Note: the PDK is modified. The flow below ran on ASAP7 with modified .lib files, in which the cells' delays, pin capacitances and power were randomly rescaled. The results are therefore not those of the original ASAP7. The other PDK files (.lef, .gds, wire RC) are unchanged.

`src/rtl/cast_flit_sequencer.sv`:
```
// Holds one flit from the input buffer and replays it to the crossbar once per
// destination supplied by the cast routing table roller (unicast-based multicast).
module cast_flit_sequencer #(
  parameter int DW = 32,
  parameter int PN = 5,
  parameter int CW = 16
) (
  input  logic          clk,
  input  logic          rstn,
  input  logic [DW-1:0] in_flit,
  input  logic          in_valid,
  output logic          in_ready,
  input  logic [PN-1:0] roll_req_port,
  input  logic          roll_last,
  output logic          roll_en,
  output logic [DW-1:0] out_flit,
  output logic [PN-1:0] out_valid,
  input  logic [PN-1:0] out_ready,
  output logic          busy,
  output logic [CW-1:0] copy_cnt,
  output logic          err
);

  localparam logic [0:0] IDLE = 1'b0;
  localparam logic [0:0] SEND = 1'b1;

  logic [0:0]    state;
  logic [DW-1:0] flit_q;
  logic [PN-1:0] sel_low;
  logic          multi_hot;
  logic          empty_dst;
  logic          in_send;
  logic          fire;
  logic          last_xfer;
  logic          capture;

  // Outputs are qualified with rstn so they drop the instant reset asserts.
  assign in_send   = rstn && (state == SEND);

  // Two's-complement trick isolates the lowest set bit of a malformed multi-hot request.
  assign sel_low   = roll_req_port & (~roll_req_port + PN'(1));
  assign multi_hot = |(roll_req_port & (roll_req_port - PN'(1)));
  assign empty_dst = (roll_req_port == '0);

  assign out_valid = in_send ? sel_low : '0;
  assign fire      = |(out_valid & out_ready);
  assign roll_en   = in_send && (fire || empty_dst);
  assign last_xfer = roll_en && roll_last;
  assign in_ready  = rstn && ((state == IDLE) || last_xfer);
  assign capture   = in_ready && in_valid;
  assign busy      = in_send;
  assign out_flit  = flit_q;

  // A last transfer that coincides with a new in_valid recaptures and stays in SEND.
  always_ff @(posedge clk or negedge rstn) begin
    if (!rstn) begin
      state    <= IDLE;
      flit_q   <= '0;
      copy_cnt <= '0;
      err      <= 1'b0;
    end else begin
      if (capture) begin
        flit_q <= in_flit;
        state  <= SEND;
      end else if (last_xfer) begin
        state  <= IDLE;
      end
      if (fire) begin
        copy_cnt <= copy_cnt + CW'(1);
      end
      if (in_send && (multi_hot || empty_dst)) begin
        err <= 1'b1;
      end
    end
  end

endmodule

```
`config.mk`:
```
export PLATFORM = asap7
export DESIGN_NAME = cast_flit_sequencer
export DESIGN_NICKNAME = d
export VERILOG_FILES = /design/src/rtl/cast_flit_sequencer.sv
export SDC_FILE = /design/constraint.sdc
export NUM_CORES = 1
export LEC_CHECK = 0
export ABC_AREA = 0
export ABC_CLOCK_PERIOD_IN_PS = 170
export BC_NLDM_LIB_FILES = /design/modified/asap7sc7p5t_AO_RVT_FF_nldm_211120.lib /design/modified/asap7sc7p5t_INVBUF_RVT_FF_nldm_220122.lib /design/modified/asap7sc7p5t_OA_RVT_FF_nldm_211120.lib /design/modified/asap7sc7p5t_SIMPLE_RVT_FF_nldm_211120.lib /design/modified/asap7sc7p5t_SEQ_RVT_FF_nldm_220123.lib
export BUFFER_PORTS_ARGS = -buffer_cell BUFx2_ASAP7_75t_R
export CORE_ASPECT_RATIO = 0.75
export CORE_MARGIN = 1.2
export CORE_UTILIZATION = 35
export CORNER = BC
export CTS_CLUSTER_SIZE = 25
export DETAILED_ROUTE_END_ITERATION = 8
export PLACE_DENSITY = 0.58
export SYNTH_ARGS = -nofsm -noshare
export SYNTH_HDL_FRONTEND = slang
export SYNTH_SLANG_ARGS = --single-unit
export TNS_END_PERCENT = 5
```
`constraint.sdc`:
```
# times in ps, capacitances in fF
create_clock -name clk -period 170 [get_ports clk]
set_input_delay 0 -clock clk [delete_from_list [all_inputs] [get_ports clk]]
set_output_delay 0 -clock clk [all_outputs]
set_load 10 [all_outputs]
```
`asap7_excerpts/config.mk`:
```
# Some lines of asap7/config.mk
# A value set with ?= is a default, which the design's own settings replace.
export DONT_USE_CELLS          = *x1p*_ASAP7* *xp*_ASAP7*
export DONT_USE_CELLS          += SDF* ICG*
export IO_PLACER_H             ?= M4
export IO_PLACER_V             ?= M5
export MIN_ROUTING_LAYER       ?= M2
export MIN_CLK_ROUTING_LAYER   ?= M4
export MAX_ROUTING_LAYER       ?= M7
```
`asap7_excerpts/tech.lef`:
```
# Some lines of asap7/lef/asap7_tech_1x_201209.lef
LAYER M2
  TYPE ROUTING ;
  DIRECTION HORIZONTAL ;
  WIDTH 0.018 ;
  PITCH 0.045 0.036 ;
END M2
LAYER M3
  TYPE ROUTING ;
  DIRECTION VERTICAL ;
  PITCH 0.036 ;
  WIDTH 0.018 ;
END M3
LAYER M4
  TYPE ROUTING ;
  DIRECTION HORIZONTAL ;
  PITCH 0.048 ;
  WIDTH 0.024 ;
END M4
LAYER M5
  TYPE ROUTING ;
  DIRECTION VERTICAL ;
  PITCH 0.048 ;
  WIDTH 0.024 ;
END M5
LAYER M6
  TYPE ROUTING ;
  DIRECTION HORIZONTAL ;
  PITCH 0.064 ;
  WIDTH 0.032 ;
END M6
LAYER M7
  TYPE ROUTING ;
  DIRECTION VERTICAL ;
  PITCH 0.064 ;
  WIDTH 0.032 ;
  TYPE ROUTING ;
  DIRECTION VERTICAL ;
END M7
# Some lines of asap7/lef/asap7sc7p5t_28_R_1x_220121a.lef
SITE asap7sc7p5t
  CLASS CORE ;
  SIZE 0.054 BY 0.270 ;
END asap7sc7p5t
```
`asap7_excerpts/setRC.tcl`:
```
# Some lines of asap7/setRC.tcl
# Resistance in kohm and capacitance in fF, per um of wire. Final timing uses extracted values instead.
set_layer_rc -layer M2 -resistance 4.62311E-02 -capacitance 1.84542E-01
set_layer_rc -layer M3 -resistance 3.63251E-02 -capacitance 1.53955E-01
set_layer_rc -layer M4 -resistance 2.03083E-02 -capacitance 1.89434E-01
set_layer_rc -layer M5 -resistance 1.93005E-02 -capacitance 1.71593E-01
set_layer_rc -layer M6 -resistance 1.18619E-02 -capacitance 1.76146E-01
set_layer_rc -layer M7 -resistance 1.25311E-02 -capacitance 1.47030E-01
set_wire_rc -signal -resistance 3.23151E-02 -capacitance 1.73323E-01
set_wire_rc -clock -resistance 5.13971E-02 -capacitance 1.44549E-01
```
`asap7_excerpts/modified/cells.lib`:
```
/* modified .lib: these are not the original PDK's values */
/* Excerpt of the modified library that the flow read. Cells: for some kinds of gate, the type with
   the most total area after synthesis of run 1. It also covers part of the worst setup path after
   layout of run 1. Some of that path's arcs have their delay table, with only the index points near
   the path's slews and loads. Of an arc's conditions, only those that set its delay on the path are
   kept. The other tables are samples, cut to their first index points. Units and nominal
   conditions, the same in each file, are given once. Other cells, attributes and tables are
   omitted. */
/* /design/modified/asap7sc7p5t_AO_RVT_FF_nldm_211120.lib (modified) */
library (asap7sc7p5t_AO_RVT_FF_nldm_211120) {
  delay_model : table_lookup;
  capacitive_load_unit (1,ff);
  leakage_power_unit : "1pW";
  time_unit : "1ps";
  voltage_unit : "1V";
  input_threshold_pct_fall : 50;
  input_threshold_pct_rise : 50;
  nom_voltage : 0.77;
  output_threshold_pct_fall : 50;
  output_threshold_pct_rise : 50;
  slew_lower_threshold_pct_fall : 10;
  slew_lower_threshold_pct_rise : 10;
  slew_upper_threshold_pct_fall : 90;
  slew_upper_threshold_pct_rise : 90;
  lu_table_template (delay_template_7x7_x1) {
    variable_1 : input_net_transition;
    variable_2 : total_output_net_capacitance;
  }
  power_lut_template (power_template_7x7_x1) {
    variable_1 : input_transition_time;
    variable_2 : total_output_net_capacitance;
  }
  cell (AO211x2_ASAP7_75t_R) {
    area : 0.23328;
    leakage_power () {
      value : 210.804;
    }
    pin (Y) {
      direction : output;
      function : "(A1 * A2) + (B) + (C)";
      max_capacitance : 92.16;
      internal_power () {
        related_pin : "C";
        when : "(!A1 * !A2 * !B)";
        rise_power (power_template_7x7_x1) {
          index_1 ("5, 10");
          index_2 ("1.44, 2.88, 5.76");
          values ( \
            "0.122067, 0.128061, 0.135457", \
            "0.115, 0.120556, 0.127941" \
          );
        }
      }
    }
    pin (A1) {
      direction : input;
      capacitance : 1.02901;
      rise_capacitance : 1.01297;
      fall_capacitance : 1.02901;
    }
    pin (A2) {
      direction : input;
      capacitance : 0.975085;
      rise_capacitance : 0.965824;
      fall_capacitance : 0.975085;
    }
    pin (B) {
      direction : input;
      capacitance : 0.930898;
      rise_capacitance : 0.915122;
      fall_capacitance : 0.930898;
    }
    pin (C) {
      direction : input;
      capacitance : 0.972387;
      rise_capacitance : 0.972387;
      fall_capacitance : 0.970318;
    }
  }
  cell (AO222x2_ASAP7_75t_R) {
    area : 0.17496;
    pin (Y) {
      direction : output;
      function : "(A1 * A2) + (B1 * B2) + (C1 * C2)";
      max_capacitance : 92.16;
      timing () {
        related_pin : "A1";
        timing_sense : positive_unate;
        timing_type : combinational;
        when : "(A2 * B1 * !B2 * C1 * !C2)";
        cell_fall (delay_template_7x7_x1) {
          index_1 ("5, 10, 20");
          index_2 ("1.44, 2.88, 5.76");
          values ( \
            "28.444, 31.3647, 36.0053", \
            "29.3405, 32.256, 36.9083", \
            "30.9144, 33.8365, 38.4793" \
          );
        }
      }
    }
    pin (A1) {
      direction : input;
      capacitance : 0.630369;
      rise_capacitance : 0.622391;
      fall_capacitance : 0.630369;
    }
    pin (A2) {
      direction : input;
      capacitance : 0.595211;
      rise_capacitance : 0.595211;
      fall_capacitance : 0.595063;
    }
    pin (B1) {
      direction : input;
      capacitance : 0.626418;
      rise_capacitance : 0.619127;
      fall_capacitance : 0.626418;
    }
    pin (B2) {
      direction : input;
      capacitance : 0.578614;
      rise_capacitance : 0.578614;
      fall_capacitance : 0.577696;
    }
    pin (C1) {
      direction : input;
      capacitance : 0.671934;
      rise_capacitance : 0.671934;
      fall_capacitance : 0.671827;
    }
    pin (C2) {
      direction : input;
      capacitance : 0.627634;
      rise_capacitance : 0.627634;
      fall_capacitance : 0.620244;
    }
  }
}
/* /design/modified/asap7sc7p5t_INVBUF_RVT_FF_nldm_220122.lib (modified) */
library (asap7sc7p5t_INVBUF_RVT_FF_nldm_211120) {
  lu_table_template (delay_template_7x7_x1) {
    variable_1 : input_net_transition;
    variable_2 : total_output_net_capacitance;
  }
  cell (BUFx2_ASAP7_75t_R) {
    area : 0.0729;
    leakage_power () {
      value : 179.176;
    }
    pin (Y) {
      direction : output;
      function : "A";
      max_capacitance : 92.16;
    }
    pin (A) {
      direction : input;
      capacitance : 0.623205;
      rise_capacitance : 0.623205;
      fall_capacitance : 0.622842;
    }
  }
  cell (BUFx6f_ASAP7_75t_R) {
    area : 0.1458;
    pin (Y) {
      direction : output;
      function : "A";
      max_capacitance : 184.32;
      timing () {
        related_pin : "A";
        timing_sense : positive_unate;
        timing_type : combinational;
        cell_fall (delay_template_7x7_x1) {
          index_1 ("10, 20");
          index_2 ("5.76, 11.52, 23.04");
          values ( \
            "12.4368, 14.7284, 18.7556", \
            "15.0103, 17.2599, 21.2849" \
          );
        }
      }
    }
    pin (A) {
      direction : input;
      capacitance : 1.43981;
      rise_capacitance : 1.43981;
      fall_capacitance : 1.43599;
    }
  }
  cell (INVx1_ASAP7_75t_R) {
    area : 0.04374;
    leakage_power () {
      value : 54.7952;
    }
    pin (Y) {
      direction : output;
      function : "!A";
      max_capacitance : 46.08;
    }
    pin (A) {
      direction : input;
      capacitance : 0.581159;
      rise_capacitance : 0.581126;
      fall_capacitance : 0.581159;
    }
  }
  cell (INVx2_ASAP7_75t_R) {
    area : 0.05832;
    pin (Y) {
      direction : output;
      function : "!A";
      max_capacitance : 92.16;
      timing () {
        related_pin : "A";
        timing_sense : negative_unate;
        timing_type : combinational;
        cell_fall (delay_template_7x7_x1) {
          index_1 ("5, 10");
          index_2 ("1.44, 2.88");
          values ( \
            "3.48992, 4.83945", \
            "4.35934, 6.0062" \
          );
        }
      }
    }
    pin (A) {
      direction : input;
      capacitance : 1.12238;
      rise_capacitance : 1.12157;
      fall_capacitance : 1.12238;
    }
  }
}
/* /design/modified/asap7sc7p5t_OA_RVT_FF_nldm_211120.lib (modified) */
library (asap7sc7p5t_OA_RVT_FF_nldm_211120) {
  lu_table_template (delay_template_7x7_x1) {
    variable_1 : input_net_transition;
    variable_2 : total_output_net_capacitance;
  }
  power_lut_template (power_template_7x7_x1) {
    variable_1 : input_transition_time;
    variable_2 : total_output_net_capacitance;
  }
  cell (OA211x2_ASAP7_75t_R) {
    area : 0.11664;
    pin (Y) {
      direction : output;
      function : "(A1 * B * C) + (A2 * B * C)";
      max_capacitance : 92.16;
      timing () {
        related_pin : "A1";
        timing_sense : positive_unate;
        timing_type : combinational;
        cell_fall (delay_template_7x7_x1) {
          index_1 ("10, 20");
          index_2 ("1.44, 2.88, 5.76");
          values ( \
            "29.4613, 32.9864, 38.7091", \
            "32.177, 35.6808, 41.388" \
          );
        }
      }
    }
    pin (A1) {
      direction : input;
      capacitance : 0.514108;
      rise_capacitance : 0.509807;
      fall_capacitance : 0.514108;
    }
    pin (A2) {
      direction : input;
      capacitance : 0.541898;
      rise_capacitance : 0.541564;
      fall_capacitance : 0.541898;
    }
    pin (B) {
      direction : input;
      capacitance : 0.415166;
      rise_capacitance : 0.415166;
      fall_capacitance : 0.408776;
    }
    pin (C) {
      direction : input;
      capacitance : 0.424898;
      rise_capacitance : 0.424898;
      fall_capacitance : 0.417185;
    }
  }
  cell (OA21x2_ASAP7_75t_R) {
    area : 0.10206;
    leakage_power () {
      value : 176.406;
    }
    pin (Y) {
      direction : output;
      function : "(A1 * B) + (A2 * B)";
      max_capacitance : 92.16;
      internal_power () {
        related_pin : "B";
        when : "(!A1 * A2)";
        rise_power (power_template_7x7_x1) {
          index_1 ("5, 10");
          index_2 ("1.44, 2.88, 5.76");
          values ( \
            "0.187935, 0.196632, 0.206324", \
            "0.182828, 0.190948, 0.201155" \
          );
        }
      }
    }
    pin (A1) {
      direction : input;
      capacitance : 0.587439;
      rise_capacitance : 0.579614;
      fall_capacitance : 0.587439;
    }
    pin (A2) {
      direction : input;
      capacitance : 0.616065;
      rise_capacitance : 0.616065;
      fall_capacitance : 0.616;
    }
    pin (B) {
      direction : input;
      capacitance : 0.604505;
      rise_capacitance : 0.604505;
      fall_capacitance : 0.597789;
    }
  }
}
/* /design/modified/asap7sc7p5t_SIMPLE_RVT_FF_nldm_211120.lib (modified) */
library (asap7sc7p5t_SIMPLE_RVT_FF_nldm_250407) {
  lu_table_template (delay_template_7x7) {
    variable_1 : input_net_transition;
    variable_2 : total_output_net_capacitance;
  }
  cell (AND2x2_ASAP7_75t_R) {
    area : 0.08748;
    cell_leakage_power : 123.376;
    leakage_power () {
      value : 123.376;
    }
    pin (Y) {
      direction : output;
      function : "(A * B)";
      max_capacitance : 92.16;
      timing () {
        related_pin : "A";
        timing_sense : positive_unate;
        timing_type : combinational;
        cell_rise (delay_template_7x7) {
          index_1 ("5, 10, 20");
          index_2 ("1.44, 2.88");
          values ( \
            "15.8326, 18.5436", \
            "16.8894, 19.5978", \
            "18.7754, 21.4982" \
          );
        }
      }
    }
    pin (A) {
      direction : input;
      capacitance : 0.51463;
      rise_capacitance : 0.51463;
      fall_capacitance : 0.504355;
    }
    pin (B) {
      direction : input;
      capacitance : 0.52508;
      rise_capacitance : 0.524286;
      fall_capacitance : 0.52508;
    }
  }
  cell (NAND2x1_ASAP7_75t_R) {
    area : 0.08748;
    cell_leakage_power : 97.1203;
    leakage_power () {
      value : 97.1203;
    }
    pin (Y) {
      direction : output;
      function : "(!A) + (!B)";
      max_capacitance : 46.08;
      timing () {
        related_pin : "A";
        timing_sense : negative_unate;
        timing_type : combinational;
        cell_rise (delay_template_7x7) {
          index_1 ("5, 10, 20");
          index_2 ("0.72, 1.44");
          values ( \
            "5.89375, 7.41547", \
            "7.13942, 8.67023", \
            "9.34367, 11.1651" \
          );
        }
      }
    }
    pin (A) {
      direction : input;
      capacitance : 0.895553;
      rise_capacitance : 0.895553;
      fall_capacitance : 0.867607;
    }
    pin (B) {
      direction : input;
      capacitance : 0.896856;
      rise_capacitance : 0.89552;
      fall_capacitance : 0.896856;
    }
  }
  cell (NOR2x1_ASAP7_75t_R) {
    area : 0.08748;
    cell_leakage_power : 90.3696;
    leakage_power () {
      value : 90.3696;
    }
    pin (Y) {
      direction : output;
      function : "(!A * !B)";
      max_capacitance : 46.08;
      timing () {
        related_pin : "A";
        timing_sense : negative_unate;
        timing_type : combinational;
        cell_rise (delay_template_7x7) {
          index_1 ("5, 10");
          index_2 ("0.72, 1.44");
          values ( \
            "5.97205, 7.63477", \
            "7.04476, 8.76055" \
          );
        }
      }
    }
    pin (A) {
      direction : input;
      capacitance : 1.04586;
      rise_capacitance : 1.01064;
      fall_capacitance : 1.04586;
    }
    pin (B) {
      direction : input;
      capacitance : 1.06002;
      rise_capacitance : 1.06002;
      fall_capacitance : 1.05814;
    }
  }
  cell (OR3x1_ASAP7_75t_R) {
    area : 0.08748;
    cell_leakage_power : 139.789;
    leakage_power () {
      value : 139.789;
    }
    pin (Y) {
      direction : output;
      function : "(A) + (B) + (C)";
      max_capacitance : 46.08;
    }
    pin (A) {
      direction : input;
      capacitance : 0.640621;
      rise_capacitance : 0.640621;
      fall_capacitance : 0.639418;
    }
    pin (B) {
      direction : input;
      capacitance : 0.600923;
      rise_capacitance : 0.589431;
      fall_capacitance : 0.600923;
    }
    pin (C) {
      direction : input;
      capacitance : 0.633343;
      rise_capacitance : 0.6205;
      fall_capacitance : 0.633343;
    }
  }
  cell (OR5x1_ASAP7_75t_R) {
    area : 0.11664;
    pin (Y) {
      direction : output;
      function : "(A) + (B) + (C) + (D) + (E)";
      max_capacitance : 46.08;
      timing () {
        related_pin : "A";
        timing_sense : positive_unate;
        timing_type : combinational;
        cell_rise (delay_template_7x7) {
          index_1 ("20, 40");
          index_2 ("1.44, 2.88, 5.76");
          values ( \
            "14.567, 17.7005, 23.6798", \
            "17.1941, 20.3677, 26.4113" \
          );
        }
      }
    }
    pin (A) {
      direction : input;
      capacitance : 0.555993;
      rise_capacitance : 0.555993;
      fall_capacitance : 0.554127;
    }
    pin (B) {
      direction : input;
      capacitance : 0.512028;
      rise_capacitance : 0.500862;
      fall_capacitance : 0.512028;
    }
    pin (C) {
      direction : input;
      capacitance : 0.510065;
      rise_capacitance : 0.498356;
      fall_capacitance : 0.510065;
    }
    pin (D) {
      direction : input;
      capacitance : 0.510462;
      rise_capacitance : 0.497845;
      fall_capacitance : 0.510462;
    }
    pin (E) {
      direction : input;
      capacitance : 0.550416;
      rise_capacitance : 0.536995;
      fall_capacitance : 0.550416;
    }
  }
  cell (TIEHIx1_ASAP7_75t_R) {
    area : 0.04374;
    cell_leakage_power : 1.65186;
    leakage_power () {
      value : 1.65186;
    }
    pin (H) {
      direction : output;
      function : "1";
    }
  }
  cell (XNOR2x2_ASAP7_75t_R) {
    area : 0.16038;
    cell_leakage_power : 263.964;
    leakage_power () {
      value : 263.964;
    }
    pin (Y) {
      direction : output;
      function : "(A * B) + (!A * !B)";
      max_capacitance : 92.16;
      timing () {
        related_pin : "A";
        timing_sense : non_unate;
        timing_type : combinational;
        cell_rise (delay_template_7x7) {
          index_1 ("5, 10, 20");
          index_2 ("1.44, 2.88");
          values ( \
            "18.0397, 20.0123", \
            "19.0449, 21.0222", \
            "20.8042, 22.779" \
          );
        }
      }
    }
    pin (A) {
      direction : input;
      capacitance : 1.28787;
      rise_capacitance : 1.28024;
      fall_capacitance : 1.28787;
    }
    pin (B) {
      direction : input;
      capacitance : 1.20706;
      rise_capacitance : 1.20706;
      fall_capacitance : 1.09268;
    }
  }
}
/* /design/modified/asap7sc7p5t_SEQ_RVT_FF_nldm_220123.lib (modified) */
library (asap7sc7p5t_SEQ_RVT_FF_nldm_220123) {
  lu_table_template (delay_template_7x7) {
    variable_1 : input_net_transition;
    variable_2 : total_output_net_capacitance;
  }
  power_lut_template (passive_power_template_7x1) {
    variable_1 : input_transition_time;
  }
  cell (DFFASRHQNx1_ASAP7_75t_R) {
    area : 0.37908;
    leakage_power () {
      value : 388.969;
    }
    pin (QN) {
      direction : output;
      function : "IQN";
      max_capacitance : 46.08;
      timing () {
        related_pin : "CLK";
        timing_sense : non_unate;
        timing_type : rising_edge;
        cell_rise (delay_template_7x7) {
          index_1 ("5, 10, 20");
          index_2 ("0.72, 1.44, 2.88");
          values ( \
            "30.294, 33.1902, 37.9704", \
            "31.5364, 34.4408, 39.2234", \
            "33.7568, 36.6615, 41.4437" \
          );
        }
      }
    }
    pin (CLK) {
      direction : input;
      capacitance : 0.543404;
      rise_capacitance : 0.543404;
      fall_capacitance : 0.543195;
      internal_power () {
        when : "(!D * !RESETN * !SETN * !QN)";
        rise_power (passive_power_template_7x1) {
          index_1 ("5, 10, 20");
          values ( \
            "0.23415, 0.230762, 0.22748" \
          );
        }
      }
    }
    pin (D) {
      direction : input;
      capacitance : 0.673303;
      rise_capacitance : 0.673303;
      fall_capacitance : 0.670152;
    }
    pin (RESETN) {
      direction : input;
      capacitance : 0.867142;
      rise_capacitance : 0.867142;
      fall_capacitance : 0.864327;
    }
    pin (SETN) {
      direction : input;
      capacitance : 1.25762;
      rise_capacitance : 1.25508;
      fall_capacitance : 1.25762;
    }
    ff (IQN,IQNN) {
      clear : "!SETN";
      clocked_on : "CLK";
      next_state : "!D";
      preset : "!RESETN";
    }
  }
}
```
(results with the modified .lib)
# ---- Word level (Yosys, flattened, before mapping)
# Cells that the tools add are included.
dict set report word_totals {
  out_inout_bits 57
  reg_bits 50
  wordCells 28
}
dict set report op_classes {
  add_sub_neg 3
  muxes 3
  n_reduce_logical 13
  n_bitwise 5
}
# cell count
set ops {}
lappend ops {{16-bit by 1-bit adder with 16-bit output (second input constant)} 1}
lappend ops {{5-bit bitwise AND} 3}
lappend ops {{5-bit OR reduction} 2}
lappend ops {{1-bit logical AND} 6}
lappend ops {{5-bit by 1-bit adder with 5-bit output (second input constant)} 1}
lappend ops {{5-bit logical NOT} 1}
lappend ops {{5-bit 2-to-1 mux} 1}
lappend ops {{5-bit NOT} 1}
lappend ops {{5-bit by 1-bit subtractor with 5-bit output (second input constant)} 1}
lappend ops {{1-bit logical OR} 3}
lappend ops {{1-bit 2-to-1 mux} 2}
lappend ops {{2-bit nonzero test} 1}
lappend ops {{1-bit NOT} 1}

# ---- Logic depth before layout (Yosys ltp)
# Gate-level depths: netlist of run 1.
dict set report logic_depth {
  ltp_word 13
  depth_mapped 8
  depth_no_buf 6
}

# ---- Worst setup path after synthesis of run 1
# Ideal clock, no wire load.
dict set report synth_path {
  path_type {reg2out}
  from {register state}
  to {output port in_ready}
  path_slack_ps -30.3
  arrival_time_ps 200.3
  path_buffers 0
  path_stages_with_launch 7
  path_cell_list {DFFASRHQNx1 -> INVx1 -> NAND2x1 -> INVx1 -> AO222x2 -> OA211x2 -> OA21x2}
}
dict set report synth_between {
  elab_chain_cells 9
}
# element line_no
set synth_rtl {}
lappend synth_rtl {{start, declared} 27} ;# logic [0:0] state;
lappend synth_rtl {{start signal, assigned} 57} ;# state <= IDLE;
lappend synth_rtl {{start signal, assigned} 64} ;# state <= SEND;
lappend synth_rtl {{start signal, assigned} 66} ;# state <= IDLE;
lappend synth_rtl {{1-bit logical AND (*)} 38} ;# assign in_send = rstn && (state == SEND);
lappend synth_rtl {{named net busy} 19} ;# output logic busy,
lappend synth_rtl {{5-bit 2-to-1 mux} 45} ;# assign out_valid = in_send ? sel_low : '0;
lappend synth_rtl {{5-bit bitwise AND} 46} ;# assign fire = |(out_valid & out_ready);
lappend synth_rtl {{5-bit OR reduction} 46}
lappend synth_rtl {{1-bit logical OR} 47} ;# assign roll_en = in_send && (fire || empty_dst);
lappend synth_rtl {{1-bit logical AND (*)} 47}
lappend synth_rtl {{1-bit logical AND (*)} 48} ;# assign last_xfer = roll_en && roll_last;
lappend synth_rtl {{1-bit logical OR (*)} 49} ;# assign in_ready = rstn && ((state == IDLE) || last_xfer);
lappend synth_rtl {{1-bit logical AND (*)} 49}
lappend synth_rtl {{end, declared} 12} ;# output logic in_ready,
# Mark *: on every way through the listed nets, which the timed path passes. The rest lies on a longest branch.

# ---- Final worst setup path of run 1
dict set report layout_path {
  from {register state}
  to {output port in_ready}
}
dict set report layout_between {
  elab_chain_cells 9
}
# element line_no
set layout_rtl {}
lappend layout_rtl {{1-bit logical AND} 38}
lappend layout_rtl {{5-bit 2-to-1 mux} 45}
lappend layout_rtl {{5-bit bitwise AND} 46}
lappend layout_rtl {{5-bit OR reduction} 46}
lappend layout_rtl {{1-bit logical OR} 47}
lappend layout_rtl {{1-bit logical AND} 47}
lappend layout_rtl {{1-bit logical AND} 48}
lappend layout_rtl {{1-bit logical OR (*)} 49}
lappend layout_rtl {{1-bit logical AND (*)} 49}
# Mark *: on every way between the ends. The rest lies on a longest branch, timed or not.

# ---- Use of the excerpt's cells after synthesis of run 1
# cell_type count area_um2
set synth_cell_usage {}
lappend synth_cell_usage {DFFASRHQNx1 50 18.954}
lappend synth_cell_usage {AO211x2 32 7.465}
lappend synth_cell_usage {OA21x2 35 3.572}
lappend synth_cell_usage {INVx1 58 2.537}
lappend synth_cell_usage {XNOR2x2 15 2.406}
lappend synth_cell_usage {OR3x1 12 1.050}
lappend synth_cell_usage {BUFx2 11 0.802}
lappend synth_cell_usage {BUFx6f 4 0.583}
lappend synth_cell_usage {OR5x1 5 0.583}
lappend synth_cell_usage {NOR2x1 5 0.437}
lappend synth_cell_usage {AND2x2 4 0.350}
lappend synth_cell_usage {NAND2x1 4 0.350}
lappend synth_cell_usage {OA211x2 2 0.233}
lappend synth_cell_usage {AO222x2 1 0.175}
lappend synth_cell_usage {TIEHIx1 1 0.044}
lappend synth_cell_usage {{other types (12)} 26 2.829}
lappend synth_cell_usage {{all cells} 265 42.369}

# ---- Slew, load and delay along the final worst setup path of run 1
# Loads are pin plus wire capacitance. Wire resistance can move a delay away from a plain table lookup.
dict set report layout_launch {
  path_type {reg2out}
  launch_clock_arrival_ps 36.2
}
# cell_type pins edges wire_delay_in_ps input_transition_ps fanout load_cap_fF arc_delay_ps
set layout_path_arcs {}
lappend layout_path_arcs {DFFASRHQNx1 CLK->QN rise->rise 0.0 17.6 3 2.35 39.1}
lappend layout_path_arcs {OR5x1 A->Y rise->rise 0.2 20.1 2 1.57 14.8}
lappend layout_path_arcs {BUFx3 A->Y rise->rise 0.1 10.2 1 1.14 10.7}
lappend layout_path_arcs {INVx2 A->Y rise->fall 0.0 4.7 2 1.78 3.7}
lappend layout_path_arcs {AO222x2 A1->Y fall->fall 0.2 4.6 2 1.41 28.3}
lappend layout_path_arcs {OA211x2 A1->Y fall->fall 0.1 10.4 2 1.50 29.7}
lappend layout_path_arcs {OA21x2 A1->Y fall->fall 0.1 14.1 1 1.75 24.5}
lappend layout_path_arcs {BUFx6f A->Y fall->fall 0.2 11.4 1 10.42 13.8}
dict set report layout_path_end {
  arrival_time_ps 203.1
  required_ps 170.0
  path_slack_ps -33.1
}

(results with the modified .lib)
==> summary.md, run 1 <==
| Metric | Value |
|---|---|
| Status | complete, but fails checks |
| Violated checks | negative setup slack |
| Switching part of the total power | 56.4% |
| Worst setup margin | -33.1 ps |
| Int Power | 0.808 mW |
| PwrDens | 30,100 nW/um^2 |
| Hold Path Class | in2reg |
| DP HPWL | 729 um |
| Slew Limit Headroom | 65.4% |
| Post-layout min period | 203 ps |
| Ratio of cells with drive above 1 in the final layout | 59.8% |
| Worst setup EP type | output pin |
| Fin. Hold Viols | 0 |
| Routed length on M2 | 418 um |
| Adder-cell share of the synthesized area | 0% |
| Clock transition at path regs | 18 ps |
| Vias/cell | 5.97 |
| Die H | 11.9 um |
| NetSw | 1.05 mW |
| Residual DRC | 0 |
| Highest Signal Layer | M5 |
| Diodes inserted | 0 |
| R2R depth | 7 |
| Req. time, crit path | 170 ps |
| Compound-gate portion of the synthesized area | 30.1% |
| Avg Cell Area, Syn | 0.160 um^2 |
| FP Rows | 34 |
| # Max-Cap Violations | 0 |
| WL per Instance | 1.74 um |
| Post-synthesis simple-gate area fraction | 9.50% |
| Seq pwr share | 26.3% |
| Yosys warning count | 1 |
| Total CTS buffers | 5 |
| CP Launch Type | register |
| Die Area | 180 um^2 |
| Max Clock Freq | 4920 MHz |
| IO buf count | 102 |
| Most frequent cells in the layout | 173 x BUFx2, 57 x INVx1, 50 x DFFASRHQNx1, 50 x TIEHIx1, 35 x OA21x2 |
| CP max stage delay | 39 ps |
| Crit path max fanout | 3 |
| Clk sinks | 50 |
| Clk pwr share | 11.1% |
| Main combinational cell family by area after synthesis | compound AO/OA/AOI/OAI gates |
| Final #Nets | 554 |
| Count of cell types in the netlist | 27 |
| GR Util All Layers | 6.80% |
| Mapped Cells | 265 |
| Synthesized cell area | 42.4 um^2 |
| # fillers | 628 |
| Dpl cell area | 55.1 um^2 |
| Synth-to-layout area growth | 45.3% |
| Core footprint | 116 um^2 |
| Layout Skew | 2.30 ps |
| Crit Path Category | reg2out |
| Slowest cell on crit path | DFFASRHQNx1 |
| Post-Place Setup Slack | -8.67 ps |
| Commonest non-fill, non-tap cell in the layout | BUFx2 |
| CTS tree | done |
| Initial detailed-routing violation count | 51 |
| Final Instance Area | 61.5 um^2 |
| Final period utilization | 119% |
| CP arrival | 203 ps |
| DR WL M3 | 435 um |
| Number of global-route vias before repair | 3,370 |
| Yosys reg bits | 50 |
| Via count | 3,437 |
| RSZ-0062 raised after global routing | yes |
| Xor/xnor share of the synthesized area | 5.68% |
| Gpl congestion | 0.549 |
| Maximum vdd drop | 6270 uV |
| Leakage | 59.4 nW |
| Slew at the pin closest to its max-slew limit | 111 ps |
| Fin. max-slew vios | 0 |
| Power share of the combinational group | 62.6% |
| DR pass1 iterations | 3 |
| I/O pins | 103 |
| Starting Density | 36.5% |
| Bufs on Longest Clock Path | 2 |
| First-pass GRT wire length | 1590 um |
| Largest net degree at the start of global routing | 50 |
| M4 WL post-DR | 108 um |
| Hold Path Stages | 5 |
| Die Wd | 15.1 um |
| Crit path cell chain | OR5x1, BUFx3, INVx2, AO222x2, OA211x2, OA21x2, BUFx6f |
| Sequential area share after synthesis | 44.7% |
| Final setup fails | 47 |
| Antenna Nets Post-Route | 0 |
| CTS H-Tree Depth | 2 |
| Total wire length | 1000 um |
| Clock root buffer | BUFx4 |
| Grt ovf | 0 |
| Clock Latency Late Sink | 36 ps |
## sequential cells by signal, summed over array words and instances, names as in the netlist
signal    count
copy_cnt     16
err           1
out_flit     32
state         1
## routing by layer
| metal | global-route usage [%] | vias up |
|---|---|---|
| M7 | 0 | - |
| M6 | 0 | 0 |
| M5 | 1.63 | 0 |
| M4 | 2.98 | 50 |
| M3 | 12.9 | 207 |
| M2 | 15.7 | 1856 |
| M1 | - | 1324 |
## cell families after synthesis
family / count (synthesis)
xor+xnor: 15
compound gates: 80
buf+inv: 76
flops: 50
simple gates: 43
other cells: 1
## repair_timing
item,in CTS,in global routing
resized for setup,6,2
endpoints found under the setup margin,43,48
cloned,0,1
pin swaps,7,4
setup buffers,2,0
hold endpoints to repair,35,0
hold buffers,73,0
## Yosys cell counts
library cell  instances  area share, %
OAI21x1               3           0.83
AO32x1                1           0.28
XNOR2x2              15            5.7
OA21x2               35            8.4
OR5x1                 5            1.4
AOI22x1               1           0.34
AO21x1                1           0.21
INVx1                58            6.0
OA211x2               2           0.55
AOI211x1              1           0.41
AO222x2               1           0.41
TIEHIx1               1           0.10
OR3x1                12            2.5
OAI22x1               1           0.34
NAND2x1               4           0.83
AOI21x1               1           0.28
NOR2x1                5            1.0
DFFASRHQNx1          50             45
AO211x2              32             18
BUFx6f                4            1.4
OR4x1                 8            1.9
OR2x2                 1           0.21
AND3x1                4           0.83
BUFx2                11            1.9
BUFx3                 3           0.62
OA222x2               1           0.41
AND2x2                4           0.83
## metrics by stage
stage / util, % / TNS, ps / hold WS (ps) / instances / power [mW]
6_report: 53.1 / -553 / 0.499 / 576 / 1.85
5_1_grt: 53.1 / -669 / 2.01 / 576 / 1.92
4_1_cts: 52.9 / -433 / 0.526 / 575 / 1.87
3_5_place_dp: 47.5 / -272 / 6.95 / 493 / 1.63
3_3_place_gp: 47.5 / -166 / 7.06 / 493 / 1.62
2_1_floorplan: - / -537 / -13.9 / 314 / 1.39
## cell type report
type | instances | area [um^2] | area share (%)
Clock inverter | 2 | 0.146 | 0.237
Inverter | 58 | 2.58 | 4.19
Tap cell | 68 | 1.98 | 3.22
Timing Repair Buffer | 205 | 16.0 | 26.0
Clock buffer | 5 | 0.510 | 0.829
Multi-Input combinational cell | 138 | 19.2 | 31.2
Tie cell | 50 | 2.19 | 3.55
Sequential cell | 50 | 19.0 | 30.8
## critical path, delay by kind of cell, from the launching register on
kind,cells,cell delay (ps)
buf+inv,3,28
simple gates,1,15
flops,1,39
compound gates,3,82
## path summary, 6_finish.rpt
| path | from | endpoint | slack (ps) |
|---|---|---|---|
| max | state | in_ready | -33 |
| max reg2reg | state | out_flit[20] | -16 |
| min reg2reg | err | err | 34 |
| min in group asynchronous | rstn | state | 8 |
| max in group asynchronous | rstn | out_flit[27] | 119 |
| min | rstn | state | 0.5 |
## power by group through the flow
stage / clock network (mW) / logic [mW] / registers [mW]
global placement: 0 / 1.13 / 0.495
floorplan: 0 / 0.894 / 0.496
detailed placement: 0 / 1.13 / 0.497
finish: 0.206 / 1.16 / 0.488
CTS: 0.211 / 1.17 / 0.488
global route: 0.222 / 1.20 / 0.494
Power figures use the tool's default switching activity.
==> run 2, diff against run 1 <==
--- a/config.mk
+++ b/config.mk
@@ -10,7 +10,7 @@
 export BC_NLDM_LIB_FILES = /design/modified/asap7sc7p5t_AO_RVT_FF_nldm_211120.lib /design/modified/asap7sc7p5t_INVBUF_RVT_FF_nldm_220122.lib /design/modified/asap7sc7p5t_OA_RVT_FF_nldm_211120.lib /design/modified/asap7sc7p5t_SIMPLE_RVT_FF_nldm_211120.lib /design/modified/asap7sc7p5t_SEQ_RVT_FF_nldm_220123.lib
 export BUFFER_PORTS_ARGS = -buffer_cell BUFx2_ASAP7_75t_R
 export CORE_ASPECT_RATIO = 0.75
-export CORE_MARGIN = 1.2
+export CORE_MARGIN = 0.5
 export CORE_UTILIZATION = 35
 export CORNER = BC
 export CTS_CLUSTER_SIZE = 25
==> constraint.sdc (replaced) <==
# times in ps, capacitances in fF
create_clock -name clk -period 170 [get_ports clk]
set_input_delay 8.5 -clock clk [delete_from_list [all_inputs] [get_ports clk]]
set_output_delay 8.5 -clock clk [all_outputs]
set_load 10 [all_outputs]
(results with the modified .lib)
==> run 2 against run 1 <==
The flow finishes with violations (negative hold slack, negative setup slack). Die area shrank 20%. Sequential power up 2%. Utilization shrank 3.6 points. Critical path depth unchanged. Final cell count shrank 6.1%. Clock skew up 0.11 ps. Sequential share of layout area up 1.3 points. Critical path type unchanged.
==> summary.md, run 2 (synthesis gave the netlist of run 1 again) <==
| Metric | Value |
|---|---|
| I/O pins | 103 (unchanged) |
| DR WL M3 | 397 um (-8.7%) |
| Origin of the critical flop-to-flop path | state |
| Post-Place Cells | 496 (+0.61%) |
| Final #Nets | 516 (-6.9%) |
| Worst setup EP type | output pin |
| Max Clock Freq | 4650 MHz (-5.6%) |
| Post-layout min period | 215 ps (+12.0 ps) |
| Non-Filler Instances | 541 (-6.1%) |
| Number of global-route vias before repair | 3,129 (-7.2%) |
| Diodes inserted | 0 (unchanged) |
| Crit path max fanout | 4 (+1) |
| Reg2Reg Setup Slack | -13 ps (+2 ps) |
| Residual DRC | 0 (unchanged) |
| Final period utilization | 127% (+7.0 points) |
| Fin. max-slew vios | 0 (unchanged) |
| Slew Limit Headroom | 70.3% (+4.9 points) |
| Crit Reg-Reg Endpoint | copy_cnt[4] |
| Die H | 10.5 um (-12%) |
| Final setup fails | 48 (+2.1%) |
| Maximum vdd drop | 7990 uV (+28%) |
| Via count | 3,198 (-7.0%) |
| Routed length on M2 | 369 um (-12%) |
| Clock transition at path regs | 19 ps (about the same) |
| Synth-to-layout area growth | 39.5% |
| Clk sinks | 50 (unchanged) |
| Initial detailed-routing violation count | 39 (-24%) |
| Core footprint | 119 um^2 (+2.9%) |
| Register area | 19.0 um^2 (unchanged) |
| Worst hold slack | -3.83 ps (-4.33 ps) |
| FP Rows | 35 (+2.9%) |
| Largest net degree at the start of global routing | 38 (-24%) |
| Slew at the pin closest to its max-slew limit | 95.1 ps (-15.7 ps) |
| GR Util All Layers | 7.80% (+1.0 points) |
| Clock Latency Late Sink | 37 ps (about the same) |
| Leakage | 56.4 nW (-5.0%) |
| Multi-input gate area | 19.2 um^2 (unchanged) |
| IO buf count | 102 (unchanged) |
| # fillers | 620 (-1.3%) |
| R2R depth | 5 (-2) |
| Total power | 1.84 mW (-0.56%) |
| Most frequent cells in the layout | 131 x BUFx2, 56 x INVx1, 50 x DFFASRHQNx1, 50 x TIEHIx1, 35 x OA21x2 |
| Largest register FFs | 32 (unchanged) |
| Total CTS buffers | 5 (unchanged) |
| Vias/cell | 5.91 (-0.93%) |
| CP arrival | 207 ps (+3 ps) |
| Commonest non-fill, non-tap cell in the layout | BUFx2 |
| RSZ-0062 raised after global routing | yes |
| Ratio of cells with drive above 1 in the final layout | 56.9% (-2.9 points) |
| DP HPWL | 664 um (-8.9%) |
| CTS tree | done |
| Crit Path Category | reg2out |
| Total wire length | 900 um (-10%) |
| Grt ovf | 0 (unchanged) |
| Die Wd | 13.7 um (-9.3%) |
| Worst setup margin | -45.1 ps (-12.0 ps) |
| Violated checks | negative hold slack, negative setup slack |
| WL per Instance | 1.66 um (-4.4%) |
| Starting Density | 35.5% (-1.0 points) |
| DR pass1 iterations | 2 (-1) |
| Req. time, crit path | 162 ps (-9 ps) |
| M4 WL post-DR | 97 um (-10%) |
| PwrDens | 31,200 nW/um^2 (+3.6%) |
| Gpl congestion | 0.547 (-0.31%) |
| # Max-Cap Violations | 0 (unchanged) |
| Hold Path Class | in2async |
| Fin. Hold Viols | 8 (+8) |
| First-pass GRT wire length | 1450 um (-9.0%) |
| Die Area | 144 um^2 (-20%) |
| Layout Skew | 2.41 ps (+0.106 ps) |
| Status | complete, but fails checks |
| CTS H-Tree Depth | 2 (unchanged) |
| CP Launch Type | register |
| Clock root buffer | BUFx4 |
| Bufs on Longest Clock Path | 2 (unchanged) |
| Antenna Nets Post-Route | 0 (unchanged) |
[run 2: changes by cell type in the layout (fill, tap and decap cells not counted), sizes merged]
cell  previous run  this run
BUF            210       172
INV             60        61
[run 2: worst max-delay path, cell delays in order (launching register included)]
cell and delay (ps):
DFFASRHQNx1 41, OR5x1 17, BUFx3 11, INVx2 4, AO222x2 28, OA211x2 30
OA21x2 24, BUFx6f 14
[run 2: where the power goes]
part,total [mW],switching (mW),internal (mW)
clock,0.229,0.168,0.0611
sequential,0.496,0.0607,0.435
combinational,1.12,0.820,0.300
total,1.84,1.05,0.796
[run 2: through the flow]
stage | instance area (um^2) | hold slack (ps) | setup TNS, ps | worst slack (ps) | utilization [%]
after global placement | 55.2 | 23.2 | -222 | -8.44 | 46.3
after CTS | 58.9 | 0.523 | -473 | -45.6 | 49.3
after global routing | 59.1 | 0.0668 | -707 | -50.5 | 49.5
after detailed placement | 55.2 | 22.6 | -285 | -9.12 | 46.3
after floorplan | 44.7 | -5.36 | -540 | -17.7 | -
final | 59.1 | -3.83 | -481 | -45.1 | 49.5
[run 2: what timing repair did]
item,4_1_cts,5_1_grt
pin swaps,4,2
endpoints found under the setup margin,46,53
setup buffers,1,2
hold buffers,35,0
gates resized for setup,8,5
endpoints found under the hold margin,83,0
[run 2: area by class of cell]
class,instances,share of cell area [%]
inverter,58,4.37
tap,70,3.45
clock inverter,3,0.493
multi-input combinational,138,32.5
clock buffer,5,0.864
tie,50,3.70
sequential,50,32.1
timing repair buffer,167,22.6
[run 2: worst max path at each step]
stage | to | cells past startpoint | startpoint
floorplan | in_ready | 6 | state
global placement | copy_cnt[4] | 7 | roll_req_port[1]
detailed placement | copy_cnt[4] | 7 | roll_req_port[0]
CTS | in_ready | 7 | state
global route | in_ready | 6 | state
finish | in_ready | 7 | state
[run 2: metal layers]
| layer | GRT usage, % | share of wire, % |
|---|---|---|
| M6 | 0 | 0 |
| M5 | 2.26 | 3.9 |
| M2 | 18.6 | 41 |
| M7 | 0 | 0 |
| M4 | 3.43 | 11 |
| M3 | 14.1 | 44 |
==> run 3, diff against run 2 <==
--- a/config.mk
+++ b/config.mk
@@ -6,16 +6,16 @@
 export NUM_CORES = 1
 export LEC_CHECK = 0
 export ABC_AREA = 0
-export ABC_CLOCK_PERIOD_IN_PS = 170
+export ABC_CLOCK_PERIOD_IN_PS = 270
 export BC_NLDM_LIB_FILES = /design/modified/asap7sc7p5t_AO_RVT_FF_nldm_211120.lib /design/modified/asap7sc7p5t_INVBUF_RVT_FF_nldm_220122.lib /design/modified/asap7sc7p5t_OA_RVT_FF_nldm_211120.lib /design/modified/asap7sc7p5t_SIMPLE_RVT_FF_nldm_211120.lib /design/modified/asap7sc7p5t_SEQ_RVT_FF_nldm_220123.lib
 export BUFFER_PORTS_ARGS = -buffer_cell BUFx2_ASAP7_75t_R
 export CORE_ASPECT_RATIO = 0.75
 export CORE_MARGIN = 0.5
 export CORE_UTILIZATION = 35
 export CORNER = BC
-export CTS_CLUSTER_SIZE = 25
+export CTS_CLUSTER_SIZE = 16
 export DETAILED_ROUTE_END_ITERATION = 8
-export PLACE_DENSITY = 0.58
+export PLACE_DENSITY = 0.56
 export SYNTH_ARGS = -nofsm -noshare
 export SYNTH_HDL_FRONTEND = slang
 export SYNTH_SLANG_ARGS = --single-unit
==> constraint.sdc (replaced) <==
# times in ps, capacitances in fF
create_clock -name clk -period 270 [get_ports clk]
set_input_delay 13.5 -clock clk [delete_from_list [all_inputs] [get_ports clk]]
set_output_delay 13.5 -clock clk [all_outputs]
set_load 10 [all_outputs]
(results with the modified .lib)
==> run 3 against run 2 <==
The flow finishes with violations (negative hold slack). Sequential share of layout area increased by 1.4 points. Global-route usage decreased by 0.16 points. Via count decreased by 0.69%. Utilization decreased by 2.1 points. Clock power decreased by 35%. Hold slack improved by 2.2 ps. Combinational power decreased by 38%. Design area decreased by 4.2%. Register-to-register slack improved by 68 ps. Clock-buffer cell count unchanged. Largest power group unchanged.
==> summary.md, run 3 (synthesis gave the netlist of run 1 again) <==
| Metric | Value |
|---|---|
| CP arrival | 236 ps (+29 ps) |
| Max Clock Freq | 4010 MHz |
| Req. time, crit path | 257 ps (+95 ps) |
| Crit path max fanout | 7 (+3) |
| Clock transition at path regs | 20 ps (about the same) |
| Dpl cell area | 53.0 um^2 (-4.1%) |
| CP Launch Type | register |
| Via count | 3,176 (-0.69%) |
| Antenna Nets Post-Route | 0 (unchanged) |
| # Max-Cap Violations | 0 (unchanged) |
| Grt ovf | 0 (unchanged) |
| Clock root buffer | BUFx4 |
| Final setup fails | 0 (-100%) |
| Final #Nets | 496 (-3.9%) |
| FP Rows | 35 (unchanged) |
| Slew Limit Headroom | 69.8% (-0.51 points) |
| Gpl congestion | 0.552 (+0.90%) |
| Worst setup EP type | output pin |
| Diodes inserted | 0 (unchanged) |
| Clock Latency Late Sink | 38 ps (about the same) |
| Leakage | 49.9 nW (-12%) |
| RSZ-0062 raised after global routing | no |
| Number of global-route vias before repair | 2,943 (-5.9%) |
| Maximum vdd drop | 3900 uV (-51%) |
| Fin. Hold Viols | 3 (-5) |
| Initial detailed-routing violation count | 29 (-26%) |
| Crit Path Category | reg2out |
| IO buf count | 102 (unchanged) |
| PwrDens | 20,400 nW/um^2 (-35%) |
| Die H | 10.5 um (unchanged) |
| CTS tree | done |
| Die Wd | 13.7 um (unchanged) |
| Core footprint | 119 um^2 (unchanged) |
| Largest register FFs | 32 (unchanged) |
| Residual DRC | 0 (unchanged) |
| Bufs on Longest Clock Path | 2 (unchanged) |
| Most frequent cells in the layout | 140 x BUFx2, 58 x INVx1, 50 x DFFASRHQNx1, 50 x TIEHIx1, 35 x OA21x2 |
| DR pass1 iterations | 2 (unchanged) |
| Post-Place Cells | 475 (-4.2%) |
| Starting Density | 35.5% (unchanged) |
| Post-layout min period | 249 ps |
| Violated checks | negative hold slack |
| Vias/cell | 6.10 (+3.1%) |
| WL per Instance | 1.68 um (+1.1%) |
| Total CTS buffers | 5 (unchanged) |
| Setup TNS | 0 ps (+481 ps) |
| DP HPWL | 628 um (-5.5%) |
| Worst hold slack | -1.61 ps (+2.22 ps) |
| GR Util All Layers | 7.64% (-0.16 points) |
| Commonest non-fill, non-tap cell in the layout | BUFx2 |
| Slew at the pin closest to its max-slew limit | 96.7 ps (+1.63 ps) |
| First-pass GRT wire length | 1410 um (-2.7%) |
| Largest net degree at the start of global routing | 34 (-11%) |
| CTS H-Tree Depth | 2 (unchanged) |
| Ratio of cells with drive above 1 in the final layout | 54.5% (-2.4 points) |
| I/O pins | 103 (unchanged) |
| Total wire length | 876 um (-2.7%) |
| Non-Filler Instances | 521 (-3.7%) |
| Clk sinks | 50 (unchanged) |
| Hold Path Class | in2async |
| Final Instance Area | 56.6 um^2 (-4.2%) |
| Synth-to-layout area growth | 33.6% |
| Status | complete, but fails checks |
| Die Area | 144 um^2 (unchanged) |
| Total power | 1.16 mW (-37%) |
| Fin. max-slew vios | 0 (unchanged) |
| Final period utilization | 92.3% |
| Layout Skew | 2.71 ps (+0.305 ps) |
run 3: cell types whose count changed in the layout (fill, tap and decap cells not counted):
cell | before | now
INVx2 | 2 | 0
BUFx3 | 26 | 7
INVx6 | 0 | 1
BUFx10 | 1 | 0
BUFx6f | 9 | 0
INVx3 | 1 | 0
BUFx2 | 131 | 140
INVx1 | 56 | 58
run 3: layout make-up:
class | count | area [um^2]
repair buffers | 147 | 10.8
tie cells | 50 | 2.19
inverters | 58 | 2.54
multi-input cells | 138 | 19.2
clock inverters | 3 | 0.350
clock buffers | 5 | 0.510
fillers | 636 | 62.8
well taps | 70 | 2.04
flip-flops and latches | 50 | 19.0
run 3: final timing paths:
kind	cells after the start	slack (ps)	end	startpoint
worst max-delay path	7	21	in_ready	state
worst min-delay path	3	-2	copy_cnt[8]	rstn
worst max register to register	6	54	out_flit[10]	state
worst min register to register	1	33	err	err
max in group asynchronous	3	242	out_flit[10]	rstn
min in group clk	4	7	out_flit[24]	in_flit[24]
run 3: worst max-delay path, stage by stage, from the launching register on:
cell,delay [ps]
DFFASRHQNx1,50
INVx1,13
NAND2x1,10
INVx1,11
AO222x2,34
OA211x2,32
OA21x2,24
BUFx2,21
run 3: what timing repair did:
item | CTS | global route
setup buffers | 0 | 0
resized for setup | 0 | 0
endpoints found under the hold margin | 61 | 0
hold buffers | 38 | 0
setup endpoints to repair | 0 | 0
run 3: where the power goes:
group / switching, mW / internal [mW]
registers: 0.0378 / 0.274
logic: 0.515 / 0.180
clock network: 0.108 / 0.0407
total: 0.661 / 0.494
run 3: metrics by stage:
step / setup slack (ps) / util (%) / hold WS [ps]
final: 20.9 / 47.4 / -1.61
after global routing: 14.0 / 47.4 / 0.398
after CTS: 20.8 / 47.4 / 0.425
after detailed placement: 56.9 / 44.3 / 28.4
after global placement: 61.3 / 44.3 / 29.4
after floorplan: 56.2 / - / -0.361
run 3: routing by layer:
metal / global-route usage (%) / share of wire, % / wire length [um] / up-vias
M7: 0 / 0 / 0 / -
M6: 0 / 0 / 0 / 0
M5: 1.79 / 3.2 / 28 / 0
M4: 3.32 / 9.5 / 83 / 47
M3: 12.7 / 42 / 370 / 195
M2: 19.9 / 45 / 394 / 1725
M1: - / - / - / 1209
